## config.mk

```make
export PLATFORM = asap7
export DESIGN_NAME = spi_minion_frame_rx
export DESIGN_NICKNAME = d
export VERILOG_FILES = /design/src/rtl/spi_minion_frame_rx.sv
export SDC_FILE = /design/constraint.sdc
export NUM_CORES = 1
export LEC_CHECK = 0
export ABC_AREA = 1
export CAP_MARGIN = 30
export CORE_MARGIN = 2
export CORE_UTILIZATION = 46
export CORNER = WC
export DETAILED_ROUTE_END_ITERATION = 10
export DONT_BUFFER_PORTS = 1
export GPL_TIMING_DRIVEN = 0
export PLACE_DENSITY = 0.66
export SLEW_MARGIN = 10
export SYNTH_ARGS = -nofsm -noshare
export SYNTH_HDL_FRONTEND = slang
export SYNTH_SLANG_ARGS = --single-unit
export TNS_END_PERCENT = 100
```

## constraint.sdc

```tcl
# times in ps, capacitances in fF
create_clock -name clk -period 432 [get_ports clk]
set_clock_uncertainty 10 [all_clocks]
set_input_delay 108 -clock clk [delete_from_list [all_inputs] [get_ports clk]]
set_output_delay 108 -clock clk [all_outputs]
set_load 3 [all_outputs]
```

## src/rtl/spi_minion_frame_rx.sv

```systemverilog
// SPI mode-0 minion: oversamples cs/sclk/mosi on clk, assembles NBITS-bit frames
// into a valid/ready output word and shifts a preloaded response word out on miso.
module spi_minion_frame_rx #(
  parameter int NBITS = 32
) (
  input  logic             clk,
  input  logic             reset,
  input  logic             cs,
  input  logic             sclk,
  input  logic             mosi,
  output logic             miso,
  output logic             miso_oeb,
  output logic [NBITS-1:0] recv_msg,
  output logic             recv_val,
  input  logic             recv_rdy,
  input  logic [NBITS-1:0] send_msg,
  input  logic             send_val,
  output logic             send_rdy,
  output logic             overflow,
  output logic             frame_err
);

  localparam int CW = $clog2(NBITS + 2);

  typedef enum logic {IDLE, ACTIVE} state_t;

  state_t           state;
  logic             cs_p0, cs_p1, cs_p2;
  logic             sclk_p0, sclk_p1, sclk_p2;
  logic             mosi_p0, mosi_p1, mosi_p3;
  logic             cs_fall_p3, cs_rise_p3, sclk_rise_p3, sclk_fall_p3;
  logic [CW-1:0]    cnt;
  logic [NBITS-1:0] rx_q, tx_q;
  logic [CW-1:0]    cnt_upd;
  logic [NBITS-1:0] rx_upd;
  logic             frame_full;

  function automatic logic [CW-1:0] sat_inc(input logic [CW-1:0] c);
    return (c == CW'(NBITS + 1)) ? c : c + 1'b1;
  endfunction

  // p0/p1: two-flop synchronizers; p2: history flop for edge detection
  always_ff @(posedge clk or negedge reset) begin
    if (!reset) begin
      cs_p0   <= 1'b1;
      cs_p1   <= 1'b1;
      cs_p2   <= 1'b1;
      sclk_p0 <= 1'b0;
      sclk_p1 <= 1'b0;
      sclk_p2 <= 1'b0;
      mosi_p0 <= 1'b0;
      mosi_p1 <= 1'b0;
    end else begin
      cs_p0   <= cs;
      cs_p1   <= cs_p0;
      cs_p2   <= cs_p1;
      sclk_p0 <= sclk;
      sclk_p1 <= sclk_p0;
      sclk_p2 <= sclk_p1;
      mosi_p0 <= mosi;
      mosi_p1 <= mosi_p0;
    end
  end

  // p3: registered edge pulses, mosi kept aligned with the sclk edge it belongs to
  always_ff @(posedge clk or negedge reset) begin
    if (!reset) begin
      cs_fall_p3   <= 1'b0;
      cs_rise_p3   <= 1'b0;
      sclk_rise_p3 <= 1'b0;
      sclk_fall_p3 <= 1'b0;
      mosi_p3      <= 1'b0;
    end else begin
      cs_fall_p3   <= cs_p2 & ~cs_p1;
      cs_rise_p3   <= ~cs_p2 & cs_p1;
      sclk_rise_p3 <= ~sclk_p2 & sclk_p1;
      sclk_fall_p3 <= sclk_p2 & ~sclk_p1;
      mosi_p3      <= mosi_p1;
    end
  end

  // The sclk edge of this cycle is folded in before frame completion is judged,
  // so a final sclk edge coinciding with cs release still counts.
  always_comb begin
    cnt_upd = cnt;
    rx_upd  = rx_q;
    if (state == ACTIVE && sclk_rise_p3) begin
      cnt_upd = sat_inc(cnt);
      rx_upd  = {rx_q[NBITS-2:0], mosi_p3};
    end
    frame_full = (cnt_upd == CW'(NBITS));
  end

  always_ff @(posedge clk or negedge reset) begin
    if (!reset) begin
      state     <= IDLE;
      cnt       <= '0;
      rx_q      <= '0;
      tx_q      <= '0;
      recv_msg  <= '0;
      recv_val  <= 1'b0;
      send_rdy  <= 1'b0;
      overflow  <= 1'b0;
      frame_err <= 1'b0;
    end else begin
      send_rdy <= 1'b0;
      if (recv_val && recv_rdy) recv_val <= 1'b0;
      case (state)
        IDLE: begin
          if (cs_fall_p3) begin
            state <= ACTIVE;
            cnt   <= '0;
            rx_q  <= '0;
            if (send_val) begin
              tx_q     <= send_msg;
              send_rdy <= 1'b1;
            end else begin
              tx_q <= '0;
            end
          end
        end
        ACTIVE: begin
          cnt  <= cnt_upd;
          rx_q <= rx_upd;
          if (sclk_fall_p3) tx_q <= {tx_q[NBITS-2:0], 1'b0};
          if (cs_rise_p3) begin
            state <= IDLE;
            if (frame_full) begin
              if (!recv_val || recv_rdy) begin
                recv_msg <= rx_upd;
                recv_val <= 1'b1;
              end else begin
                overflow <= 1'b1;
              end
            end else begin
              frame_err <= 1'b1;
            end
          end
        end
        default: state <= IDLE;
      endcase
    end
  end

  assign miso     = tx_q[NBITS-1];
  assign miso_oeb = cs_p1;

endmodule

```

## asap7_excerpts/config.mk

```make
# Excerpt of asap7/config.mk
# The design's config.mk overrides what is set with ?=.
export DONT_USE_CELLS          = *x1p*_ASAP7* *xp*_ASAP7*
export DONT_USE_CELLS          += SDF* ICG*
export IO_PLACER_H             ?= M4
export IO_PLACER_V             ?= M5
export PLACE_DENSITY ?= 0.60
export MIN_ROUTING_LAYER       ?= M2
export MIN_CLK_ROUTING_LAYER   ?= M4
export MAX_ROUTING_LAYER       ?= M7
```

## asap7_excerpts/tech.lef

```lef
# Excerpt of asap7/lef/asap7_tech_1x_201209.lef
LAYER M2
  TYPE ROUTING ;
  DIRECTION HORIZONTAL ;
  WIDTH 0.018 ;
  PITCH 0.045 0.036 ;
END M2
LAYER M3
  TYPE ROUTING ;
  DIRECTION VERTICAL ;
  PITCH 0.036 ;
  WIDTH 0.018 ;
END M3
LAYER M4
  TYPE ROUTING ;
  DIRECTION HORIZONTAL ;
  PITCH 0.048 ;
  WIDTH 0.024 ;
END M4
LAYER M5
  TYPE ROUTING ;
  DIRECTION VERTICAL ;
  PITCH 0.048 ;
  WIDTH 0.024 ;
END M5
LAYER M6
  TYPE ROUTING ;
  DIRECTION HORIZONTAL ;
  PITCH 0.064 ;
  WIDTH 0.032 ;
END M6
LAYER M7
  TYPE ROUTING ;
  DIRECTION VERTICAL ;
  PITCH 0.064 ;
  WIDTH 0.032 ;
  TYPE ROUTING ;
  DIRECTION VERTICAL ;
END M7
# Excerpt of asap7/lef/asap7sc7p5t_28_R_1x_220121a.lef
SITE asap7sc7p5t
  CLASS CORE ;
  SIZE 0.054 BY 0.270 ;
END asap7sc7p5t
```

## asap7_excerpts/setRC.tcl

```tcl
# Excerpt of asap7/setRC.tcl
# Resistance in kohm and capacitance in fF, per um of wire. Final timing uses extracted values instead.
set_layer_rc -layer M2 -resistance 4.62311E-02 -capacitance 1.84542E-01
set_layer_rc -layer M3 -resistance 3.63251E-02 -capacitance 1.53955E-01
set_layer_rc -layer M4 -resistance 2.03083E-02 -capacitance 1.89434E-01
set_layer_rc -layer M5 -resistance 1.93005E-02 -capacitance 1.71593E-01
set_layer_rc -layer M6 -resistance 1.18619E-02 -capacitance 1.76146E-01
set_layer_rc -layer M7 -resistance 1.25311E-02 -capacitance 1.47030E-01
set_wire_rc -signal -resistance 3.23151E-02 -capacitance 1.73323E-01
set_wire_rc -clock -resistance 5.13971E-02 -capacitance 1.44549E-01
```

## asap7_excerpts/cells.lib

```liberty
/* Parts of the Liberty data used for synthesis and timing (excerpt, values as in the source).
   Cells: for some kinds of gate, the type with the most total area after synthesis of run 1. It
   also covers part of the worst setup path after synthesis of run 1. Some of that path's arcs have
   their delay table, in full. Where several tables fit an arc's edges, the slowest sets its delay;
   tables that set no delay on this path are left out. Units and nominal conditions, the same in
   each file, are given once. Other cells, attributes and tables are omitted. */
/* asap7/lib/NLDM/asap7sc7p5t_AO_RVT_SS_nldm_211120.lib.gz */
library (asap7sc7p5t_AO_RVT_SS_nldm_211120) {
  delay_model : table_lookup;
  capacitive_load_unit (1,ff);
  leakage_power_unit : "1pW";
  time_unit : "1ps";
  voltage_unit : "1V";
  input_threshold_pct_fall : 50;
  input_threshold_pct_rise : 50;
  nom_temperature : 100;
  nom_voltage : 0.63;
  output_threshold_pct_fall : 50;
  output_threshold_pct_rise : 50;
  slew_lower_threshold_pct_fall : 10;
  slew_lower_threshold_pct_rise : 10;
  slew_upper_threshold_pct_fall : 90;
  slew_upper_threshold_pct_rise : 90;
  operating_conditions (PVT_0P63V_100C) {
    process : 1;
    temperature : 100;
    voltage : 0.63;
  }
  cell (AO22x1_ASAP7_75t_R) {
    area : 0.13122;
    leakage_power () {
      value : 1510.12;
    }
    pin (Y) {
      direction : output;
      function : "(A1 * A2) + (B1 * B2)";
      max_capacitance : 46.08;
    }
    pin (A1) {
      direction : input;
      capacitance : 0.347415;
    }
    pin (A2) {
      direction : input;
      capacitance : 0.380679;
    }
    pin (B1) {
      direction : input;
      capacitance : 0.36981;
    }
    pin (B2) {
      direction : input;
      capacitance : 0.395381;
    }
  }
}
/* asap7/lib/NLDM/asap7sc7p5t_INVBUF_RVT_SS_nldm_220122.lib.gz */
library (asap7sc7p5t_INVBUF_RVT_SS_nldm_211120) {
  cell (INVx1_ASAP7_75t_R) {
    area : 0.04374;
    leakage_power () {
      value : 707.158;
    }
    pin (Y) {
      direction : output;
      function : "!A";
      max_capacitance : 46.08;
    }
    pin (A) {
      direction : input;
      capacitance : 0.578766;
    }
  }
}
/* asap7/lib/NLDM/asap7sc7p5t_OA_RVT_SS_nldm_211120.lib.gz */
library (asap7sc7p5t_OA_RVT_SS_nldm_211120) {
  lu_table_template (delay_template_7x7_x1) {
    variable_1 : input_net_transition;
    variable_2 : total_output_net_capacitance;
  }
  cell (OAI21x1_ASAP7_75t_R) {
    area : 0.11664;
    leakage_power () {
      value : 1909.21;
    }
    pin (Y) {
      direction : output;
      function : "(!A1 * !A2) + (!B)";
      max_capacitance : 46.08;
      timing () {
        related_pin : "B";
        timing_sense : negative_unate;
        timing_type : combinational;
        when : "(!A1 * A2)";
        cell_rise (delay_template_7x7_x1) {
          index_1 ("5, 10, 20, 40, 80, 160, 320");
          index_2 ("0.72, 1.44, 2.88, 5.76, 11.52, 23.04, 46.08");
          values ( \
            "8.19309, 10.6471, 15.4318, 24.8415, 43.4322, 80.3532, 154.138", \
            "10.0021, 12.4443, 17.2734, 26.6699, 45.2691, 82.1106, 155.905", \
            "13.127, 16.0985, 20.9088, 30.3401, 48.9148, 85.7386, 159.617", \
            "17.3281, 21.4782, 27.9025, 37.7898, 56.5249, 93.3597, 166.807", \
            "22.5273, 28.4069, 37.5461, 51.2348, 71.7405, 108.416, 181.954", \
            "29.4795, 37.3772, 49.853, 68.9782, 97.3954, 139.059, 212.137", \
            "37.8437, 48.1842, 65.2948, 91.8773, 131.752, 189.849, 273.82" \
          );
        }
      }
    }
    pin (A1) {
      direction : input;
      capacitance : 1.02824;
    }
    pin (A2) {
      direction : input;
      capacitance : 0.874367;
    }
    pin (B) {
      direction : input;
      capacitance : 1.16756;
    }
  }
}
/* asap7/lib/NLDM/asap7sc7p5t_SEQ_RVT_SS_nldm_220123.lib */
library (asap7sc7p5t_SEQ_RVT_SS_nldm_220123) {
  lu_table_template (delay_template_7x7) {
    variable_1 : input_net_transition;
    variable_2 : total_output_net_capacitance;
  }
  cell (DFFASRHQNx1_ASAP7_75t_R) {
    area : 0.37908;
    leakage_power () {
      value : 4004.39;
    }
    pin (QN) {
      direction : output;
      function : "IQN";
      max_capacitance : 46.08;
      timing () {
        related_pin : "CLK";
        timing_sense : non_unate;
        timing_type : rising_edge;
        cell_fall (delay_template_7x7) {
          index_1 ("5, 10, 20, 40, 80, 160, 320");
          index_2 ("0.72, 1.44, 2.88, 5.76, 11.52, 23.04, 46.08");
          values ( \
            "80.3453, 89.6984, 103.894, 124.444, 157.11, 215.258, 327.35", \
            "82.1774, 91.5516, 105.75, 126.286, 158.988, 217.08, 329.112", \
            "85.879, 95.2297, 109.433, 129.978, 162.66, 220.817, 332.963", \
            "92.7843, 102.134, 116.347, 136.878, 169.595, 227.733, 339.94", \
            "103.8, 113.186, 127.4, 147.952, 180.674, 238.76, 350.848", \
            "119.48, 128.851, 143.06, 163.615, 196.357, 254.443, 366.515", \
            "141.763, 151.05, 165.217, 185.76, 218.484, 276.574, 388.898" \
          );
        }
      }
    }
    pin (CLK) {
      direction : input;
      capacitance : 0.433982;
    }
    pin (D) {
      direction : input;
      capacitance : 0.527811;
    }
    pin (RESETN) {
      direction : input;
      capacitance : 0.704025;
    }
    pin (SETN) {
      direction : input;
      capacitance : 1.02641;
    }
    ff (IQN,IQNN) {
      clear : "!SETN";
      clocked_on : "CLK";
      next_state : "!D";
      preset : "!RESETN";
    }
  }
}
```

=== Use of the excerpt's cells after synthesis of run 1 ===
{| class="wikitable"
|+ Cells by type
! cell !! number !! area of all instances (um^2)
|-
| DFFASRHQNx1 || 120 || 45.490
|-
| AO22x1 || 65 || 8.529
|-
| OAI21x1 || 68 || 7.932
|-
| INVx1 || 151 || 6.605
|-
| types not in the excerpt (22) || 216 || 20.908
|-
| all cells || 620 || 89.463
|}

=== Cell delays on the worst setup path before layout of run 1 ===
No wires, ideal clock.

* Path kind: register -> register
* Clock arrival at the launching flip-flop: 0.0 ps

{| class="wikitable"
|+ Arcs
! cell !! pins !! edges !! input slew (ps) !! output load (fF) !! cell delay (ps) !! arrival at the output (ps)
|-
| DFFASRHQNx1 || CLK -> QN || rise -> fall || 0.0 || 2.17 || 95.1 || 95.1
|-
| BUFx12f || A -> Y || fall -> fall || 52.6 || 8.99 || 41.1 || 136.2
|-
| NOR2x2 || A -> Y || fall -> rise || 17.1 || 6.78 || 34.7 || 170.8
|-
| NAND2x1 || A -> Y || rise -> fall || 64.3 || 1.72 || 27.9 || 198.7
|-
| OAI21x1 || A2 -> Y || fall -> rise || 34.4 || 0.92 || 23.3 || 222.0
|-
| NAND2x1 || B -> Y || rise -> fall || 37.3 || 2.64 || 28.4 || 250.4
|-
| OAI21x1 || B -> Y || fall -> rise || 34.4 || 0.96 || 17.4 || 267.8
|-
| NOR2x1 || B -> Y || rise -> fall || 30.3 || 1.21 || 21.2 || 289.0
|-
| NAND3x1 || A -> Y || fall -> rise || 22.5 || 6.68 || 59.7 || 348.7
|-
| BUFx4f || A -> Y || rise -> rise || 114.5 || 8.74 || 61.4 || 410.1
|-
| OAI21x1 || A2 -> Y || rise -> fall || 39.5 || 1.17 || 21.2 || 431.3
|-
| OAI21x1 || B -> Y || fall -> rise || 30.9 || 0.53 || 14.5 || 445.7
|}

* Arrival time: 445.7 ps
* Required time: 385.5 ps
* Path slack: -60.2 ps

==> results.yml, run 1 <==
outcome:
  violations: "negative setup slack"
  outcome: "finished, violations left"
synth:
  netlist_instances: 620
  synth_cell_type_count: 26
  syn_area_sq_um: 89.46
  yosys_register_bits: 120
  avgSynthCellArea_sq_um: 0.1443
  ys_seq_area_share_pct: 50.85
  netlist.area_leader.share_pct: 50.85
  ys_warn_count: 1
  synth_largest_area_cell: "DFFASRHQNx1"
  synth_area_leaders: "DFFASRHQNx1 (51%), AO22x1 (9.5%), OAI21x1 (8.9%)"
die:
  core-area_sq_um: 191.1
  dieArea_sq_um: 322.0
  start_util_pct: 46.81
  die_h_um: 17.95
  num_io_pins: 77
  die_x_um: 17.95
  num_rows: 51
pwr:
  p_comb_share_pct: 33.0
  clkPwrFrac_pct: 32.1
  switching_power_uw: 279.2
  leakagePower_nw: 1080
  vdd_drop_max_v: 0.002953
  power.density_nw_per_um2: 8219
  p_seq_share_pct: 35.0
  fin_total_pwr_uw: 898.1
  power.internal_uw: 617.9
  netSwitchingFraction_pct: 31.09
global_route:
  grt_use_total_pct: 6.504
  grt_pass1_vias: 5510
  grt_max_degree: 121
  grt_pass1_wl_um: 2722
  overflow: 0
drt:
  wl_um: 1697
  wl_per_cell_um: 1.825
  drcViolationCount: 0
  first_iter_violations: 115
  firstDrtPassIters: 4
  vias_per_cell: 6.342
  via_count: 5898
  drtAntennaViolNets: 0
placed_design:
  dp_slack_ps: -74.23
  post-dp-hpwl_um: 1194
  io_buffers: 0
  gp_congestion: 0.5602
timing:
  hold_slack_ps: 7.039
  maxClockFrequency_ghz: 2.062
  finalCritPeriodShare_pct: 112.2
  worst_slew_pin_slew_ps: 123.4
  slew-limit-headroom_pct: 61.44
  hold_violations: 0
  grt_setup_unrepaired: "true"
  maxSlewViolCount: 0
  fin_ws_ps: -52.91
  final.min_clock_period_ps: 484.9
  finalSetupViolCount: 63
min_path:
  hold_class: "primary input to register"
  min_from: "send_msg[14]"
clock_tree:
  cts_tree: "done"
  ctsRootBufferMaster: "BUFx4"
  clockBufferDepth: 2
  clock_sinks: 120
  clk_pin_slew_ps: 21
  cts_buffers: 17
  worstSkewPairLatency_ps: 124
  h-tree-depth: 4
finish:
  final_cell_mix: "INVx1 (148), DFFASRHQNx1 (120), TIEHIx1 (120), OAI21x1 (68), AO22x1 (65)"
  multi_input_area_sq_um: 34.31
  final_common_cell: "INVx1"
  area_growth_pct: 22.15
  num-fill-cells: 989
  drive_gt1_share_pct: 26.21
  diodes: 0
  post-route-util_pct: 57.18
  seq_area_sq_um: 45.49
  fin_nets: 855
setup_path:
  startpoint_type: "register"
  r2r-start: "state$_DFF_PN0_"
  worstPathArrival_ps: 564
  critPathRequiredTime_ps: 511
  startpoint: "state$_DFF_PN0_"
  cp_max_fo: 10
  end_kind: "register"
  path_class: "register to register"
job:
  max-cap-violations: 0
power by group through the flow:
stage / sequential, mW / clock [mW] / combinational (mW)
3_5_place_dp: 0.320 / 0 / 0.269
2_1_floorplan: 0.316 / 0 / 0.245
3_3_place_gp: 0.319 / 0 / 0.265
6_report: 0.314 / 0.288 / 0.296
5_1_grt: 0.317 / 0.302 / 0.314
4_1_cts: 0.314 / 0.292 / 0.288
final timing paths:
kind                                           end  slack [ps]  cells after the start
max in group asynchronous          cs_p2$_DFF_PN1_         201                      5
setup / recovery           recv_msg[0]$_DFFE_PN0P_         -53                     10
hold reg to reg                  mosi_p3$_DFF_PN0_          52                      1
hold / removal                tx_q[14]$_DFFE_PN0P_           7                      2
setup reg to reg           recv_msg[0]$_DFFE_PN0P_         -53                     10
min in group asynchronous  recv_msg[6]$_DFFE_PN0P_          27                      3
registers in the layout (all words and copies together) (netlist names), 6 cells and up:
signal    cells
recv_msg     32
cnt           6
tx_q         32
rx_q         32
synthesized netlist by cell type:
cell type and n:
INVx1 151, DFFASRHQNx1 120, OAI21x1 68, AO22x1 65, AND2x2 38, NAND2x1 36
AO21x1 34, OA21x2 31, BUFx2 29, NOR2x1 14, BUFx6f 5, XOR2x2 5
AND3x1 3, NAND3x1 3, OAI22x1 3, BUFx3 2, NAND3x2 2, NOR2x2 2
NOR3x1 2, AO32x1 1, AOI21x1 1, BUFx12f 1, BUFx4f 1, INVx2 1
TIEHIx1 1, XNOR2x2 1
layout make-up:
type                       instances  share of cell area [%]
buffer                            38                   3.536
tie                              120                   4.803
tap                              102                   2.722
multi-input combinational        309                   31.39
inverter                         152                   6.164
clock inverter                     4                  0.2802
sequential                       120                   41.63
clock buffer                      27                   4.563
timing repair buffer              58                   4.910
stage by stage:
step	TNS [ps]	std cells	area, sq um
after floorplan	-1054	739	94.99
after global placement	-3144	841	97.96
after detailed placement	-3425	841	97.96
after CTS	-1675	900	106.1
after global routing	-2804	930	109.3
final	-1988	930	109.3
worst max-delay path, stage by stage, from the launching register on:
cell and delay, ps:
DFFASRHQNx1 87, BUFx12 41, NOR2x2 30, NAND3x2 46, NOR2x1 36, XOR2x2 61
NAND2x2 17, NOR2x2 22, NAND3x2 28, BUFx6f 45, OAI21x1 21
what timing repair did:
action,4_1_cts,5_1_grt
setup buffers,14,2
pin swaps,1,0
setup endpoints to repair,64,75
hold buffers,13,24
gates cloned,1,2
endpoints found under the hold margin,125,58
logic make-up after synthesis:
logic type | count (synthesis) | share of synthesized area (%)
other | 1 | 0.04889
buffers and inverters | 190 | 11.25
AOI/OAI and AO/OA | 203 | 26.01
DFF | 120 | 50.85
and+or+nand+nor | 100 | 10.77
xor gates and xnor gates | 6 | 1.076
metal layers:
layer  routed length [um]  part of all wire, %  GRT usage [%]  vias up
M7                      0                    0              0        -
M6                      0                    0              0        0
M5                     64                  3.8          2.355        0
M4                    163                  9.6          3.414       58
M3                    818                   48          12.56      278
M2                    651                   38          13.70     3330
M1                      -                    -              -     2232
No activity file was read; power rests on OpenSTA's default activity.
==> inputs of run 2 (changes only) <==
--- a/config.mk
+++ b/config.mk
@@ -10,6 +10,7 @@
 export CORE_MARGIN = 2
 export CORE_UTILIZATION = 46
 export CORNER = WC
+export CTS_BUF_LIST = BUFx4_ASAP7_75t_R BUFx8_ASAP7_75t_R BUFx16f_ASAP7_75t_R
 export DETAILED_ROUTE_END_ITERATION = 10
 export DONT_BUFFER_PORTS = 1
 export GPL_TIMING_DRIVEN = 0
==> run 2 against run 1 <==
Against the previous run:
- the flow still finishes with violations (negative setup slack)
- count of clock-buffer cells in the layout decreased by 6
- sequential cell count unchanged
- die area unchanged
- routed wire length increased by 1.5%
- highest routed layer unchanged
- combinational power increased by 6%
- cell count increased by 5.1%
==> results.yml, run 2 (synthesis results as in run 1) <==
setup_path:
  startpoint_type: "register"
  cp_max_fo: 10
  worstRegToRegCells: 10
  cp_slowest_cell: "DFFASRHQNx1"
  path_cells: "BUFx12, NOR2x2, NAND3x2, NOR2x1, XOR2x2, NAND2x2, NOR2x2, NAND3x2, BUFx6f, OAI21x1"
  r2r-start: "state$_DFF_PN0_"
  critPathRequiredTime_ps: 540
  end_kind: "register"
  cpPeakStageDelay_ps: 87
  reg2reg_setup_slack_ps: -58
  cp.buffers_inverters: 2
  worstReg2RegEnd: "recv_msg[0]$_DFFE_PN0P_"
  critPathTopFamily: "simple AND/OR/NAND/NOR gates"
  path_class: "register to register"
  worstPathArrival_ps: 598
timing:
  finalCritPeriodShare_pct: 113.4
  hold_violations: 0
  worst_slew_pin_slew_ps: 154.5
  fin_ws_ps: -57.75
  final.min_clock_period_ps: 489.8
  maxClockFrequency_ghz: 2.042
  grt_setup_unrepaired: "true"
  maxSlewViolCount: 0
  finalSetupViolCount: 64
  setup_tns_ps: -2206
  slew-limit-headroom_pct: 51.70
  hold_slack_ps: 9.429
clock_tree:
  h-tree-depth: 4
  cts_tree: "done"
  worstSkewPairLatency_ps: 156
  cts_buffers: 17
  clockBufferDepth: 2
  ctsRootBufferMaster: "BUFx4"
  clock_sinks: 120
  clk_pin_slew_ps: 20
global_route:
  grt_pass1_wl_um: 2842
  overflow: 0
  grt_max_degree: 121
  grt_pass1_vias: 5820
  grt_use_total_pct: 6.700
finish:
  diodes: 0
  final_cell_mix: "INVx1 (146), DFFASRHQNx1 (120), TIEHIx1 (120), BUFx2 (110), OAI21x1 (68)"
  drive_gt1_share_pct: 30.40
  fin_nets: 902
  area_growth_pct: 27.41
  post-route-util_pct: 59.65
  largest_registers: "recv_msg: 32 flops, rx_q: 32 flops, tx_q: 32 flops"
  num-fill-cells: 948
  final_cell_area_sq_um: 114.0
  final_common_cell: "INVx1"
drt:
  firstDrtPassIters: 4
  drcViolationCount: 0
  vias_per_cell: 6.273
  wl_um: 1723
  via_count: 6129
  wl_per_cell_um: 1.764
  m2_length_um: 652
  wl_m4_um: 156
  first_iter_violations: 149
  wl_m3_um: 848
  drtAntennaViolNets: 0
pwr:
  leakagePower_nw: 1166
  power.density_nw_per_um2: 8582
  vdd_drop_max_v: 0.003509
placed_design:
  io_buffers: 0
  gp_congestion: 0.5602
  place_area_sq_um: 97.96
  dp_slack_ps: -74.23
  post-dp-hpwl_um: 1194
min_path:
  hold_class: "primary input to asynchronous set/reset pin"
job:
  max-cap-violations: 0
die:
  die_x_um: 17.95
  dieArea_sq_um: 322.0
  num_io_pins: 77
  start_util_pct: 46.81
  die_h_um: 17.95
  num_rows: 51
  core-area_sq_um: 191.1
outcome:
  violations: "negative setup slack"
  outcome: "finished, violations left"
==> run 2: cell count changes in the layout (fill, tap and decap cells not counted) <==
cell / previous run / this run
BUFx4f: 3 / 0
BUFx16f: 1 / 16
INVx2: 2 / 10
BUFx2: 64 / 110
BUFx3: 14 / 12
BUFx24: 1 / 2
INVx1: 148 / 146
BUFx10: 22 / 0
BUFx6f: 14 / 17
BUFx4: 1 / 4
==> run 2: worst max-delay path by stage <==
stage | startpoint | end | slack (ps) | cells after the start
6_report | state$_DFF_PN0_ | recv_msg[0]$_DFFE_PN0P_ | -58 | 10
5_1_grt | state$_DFF_PN0_ | recv_msg[3]$_DFFE_PN0P_ | -74 | 10
4_1_cts | state$_DFF_PN0_ | recv_msg[17]$_DFFE_PN0P_ | -56 | 10
3_5_place_dp | state$_DFF_PN0_ | recv_msg[19]$_DFFE_PN0P_ | -74 | 11
3_3_place_gp | state$_DFF_PN0_ | recv_msg[30]$_DFFE_PN0P_ | -67 | 11
2_1_floorplan | state$_DFF_PN0_ | recv_msg[31]$_DFFE_PN0P_ | -35 | 10
==> run 2: routing by layer <==
metal	vias up	part of all wire [%]	track usage, %
M1	2326	-	-
M2	3428	38	14.39
M3	311	49	13.49
M4	64	9.1	2.845
M5	0	3.8	2.069
M6	0	0	0
M7	-	0	0
==> run 2: area by class of cell <==
type	count	area [sq um]	share of cell area, %
Tie cell	120	5.249	4.605
Sequential cell	120	45.49	39.91
Timing Repair Buffer	105	8.835	7.751
Clock buffer	21	5.715	5.014
Clock inverter	10	0.6561	0.5756
Inverter	152	6.765	5.935
Multi-Input combinational cell	309	34.31	30.10
Buffer	38	3.995	3.505
Tap cell	102	2.974	2.609
==> run 2: repair_timing <==
action | in CTS | in global routing
setup buffers | 14 | 3
endpoints found under the hold margin | 158 | 15
pin swaps | 1 | 0
cloned | 1 | 1
endpoints found under the setup margin | 66 | 70
hold buffers | 80 | 4
==> run 2: tightest hold or removal path: cells and delay by family <==
kind                   cells  cell delay [ps]
buffers and inverters      4              103
==> run 2: per-stage QoR <==
| stage | instances | power, mW |
|---|---|---|
| after detailed placement | 841 | 0.5893 |
| final | 977 | 0.9782 |
| after CTS | 967 | 0.9750 |
| after global routing | 977 | 1.016 |
| after floorplan | 739 | 0.5608 |
| after global placement | 841 | 0.5840 |
==> run 2: where the power goes <==
part           switching (mW)  internal [mW]
Combinational           0.151          0.162
Sequential             0.0315          0.282
Clock                   0.116          0.234
Total                   0.299          0.678
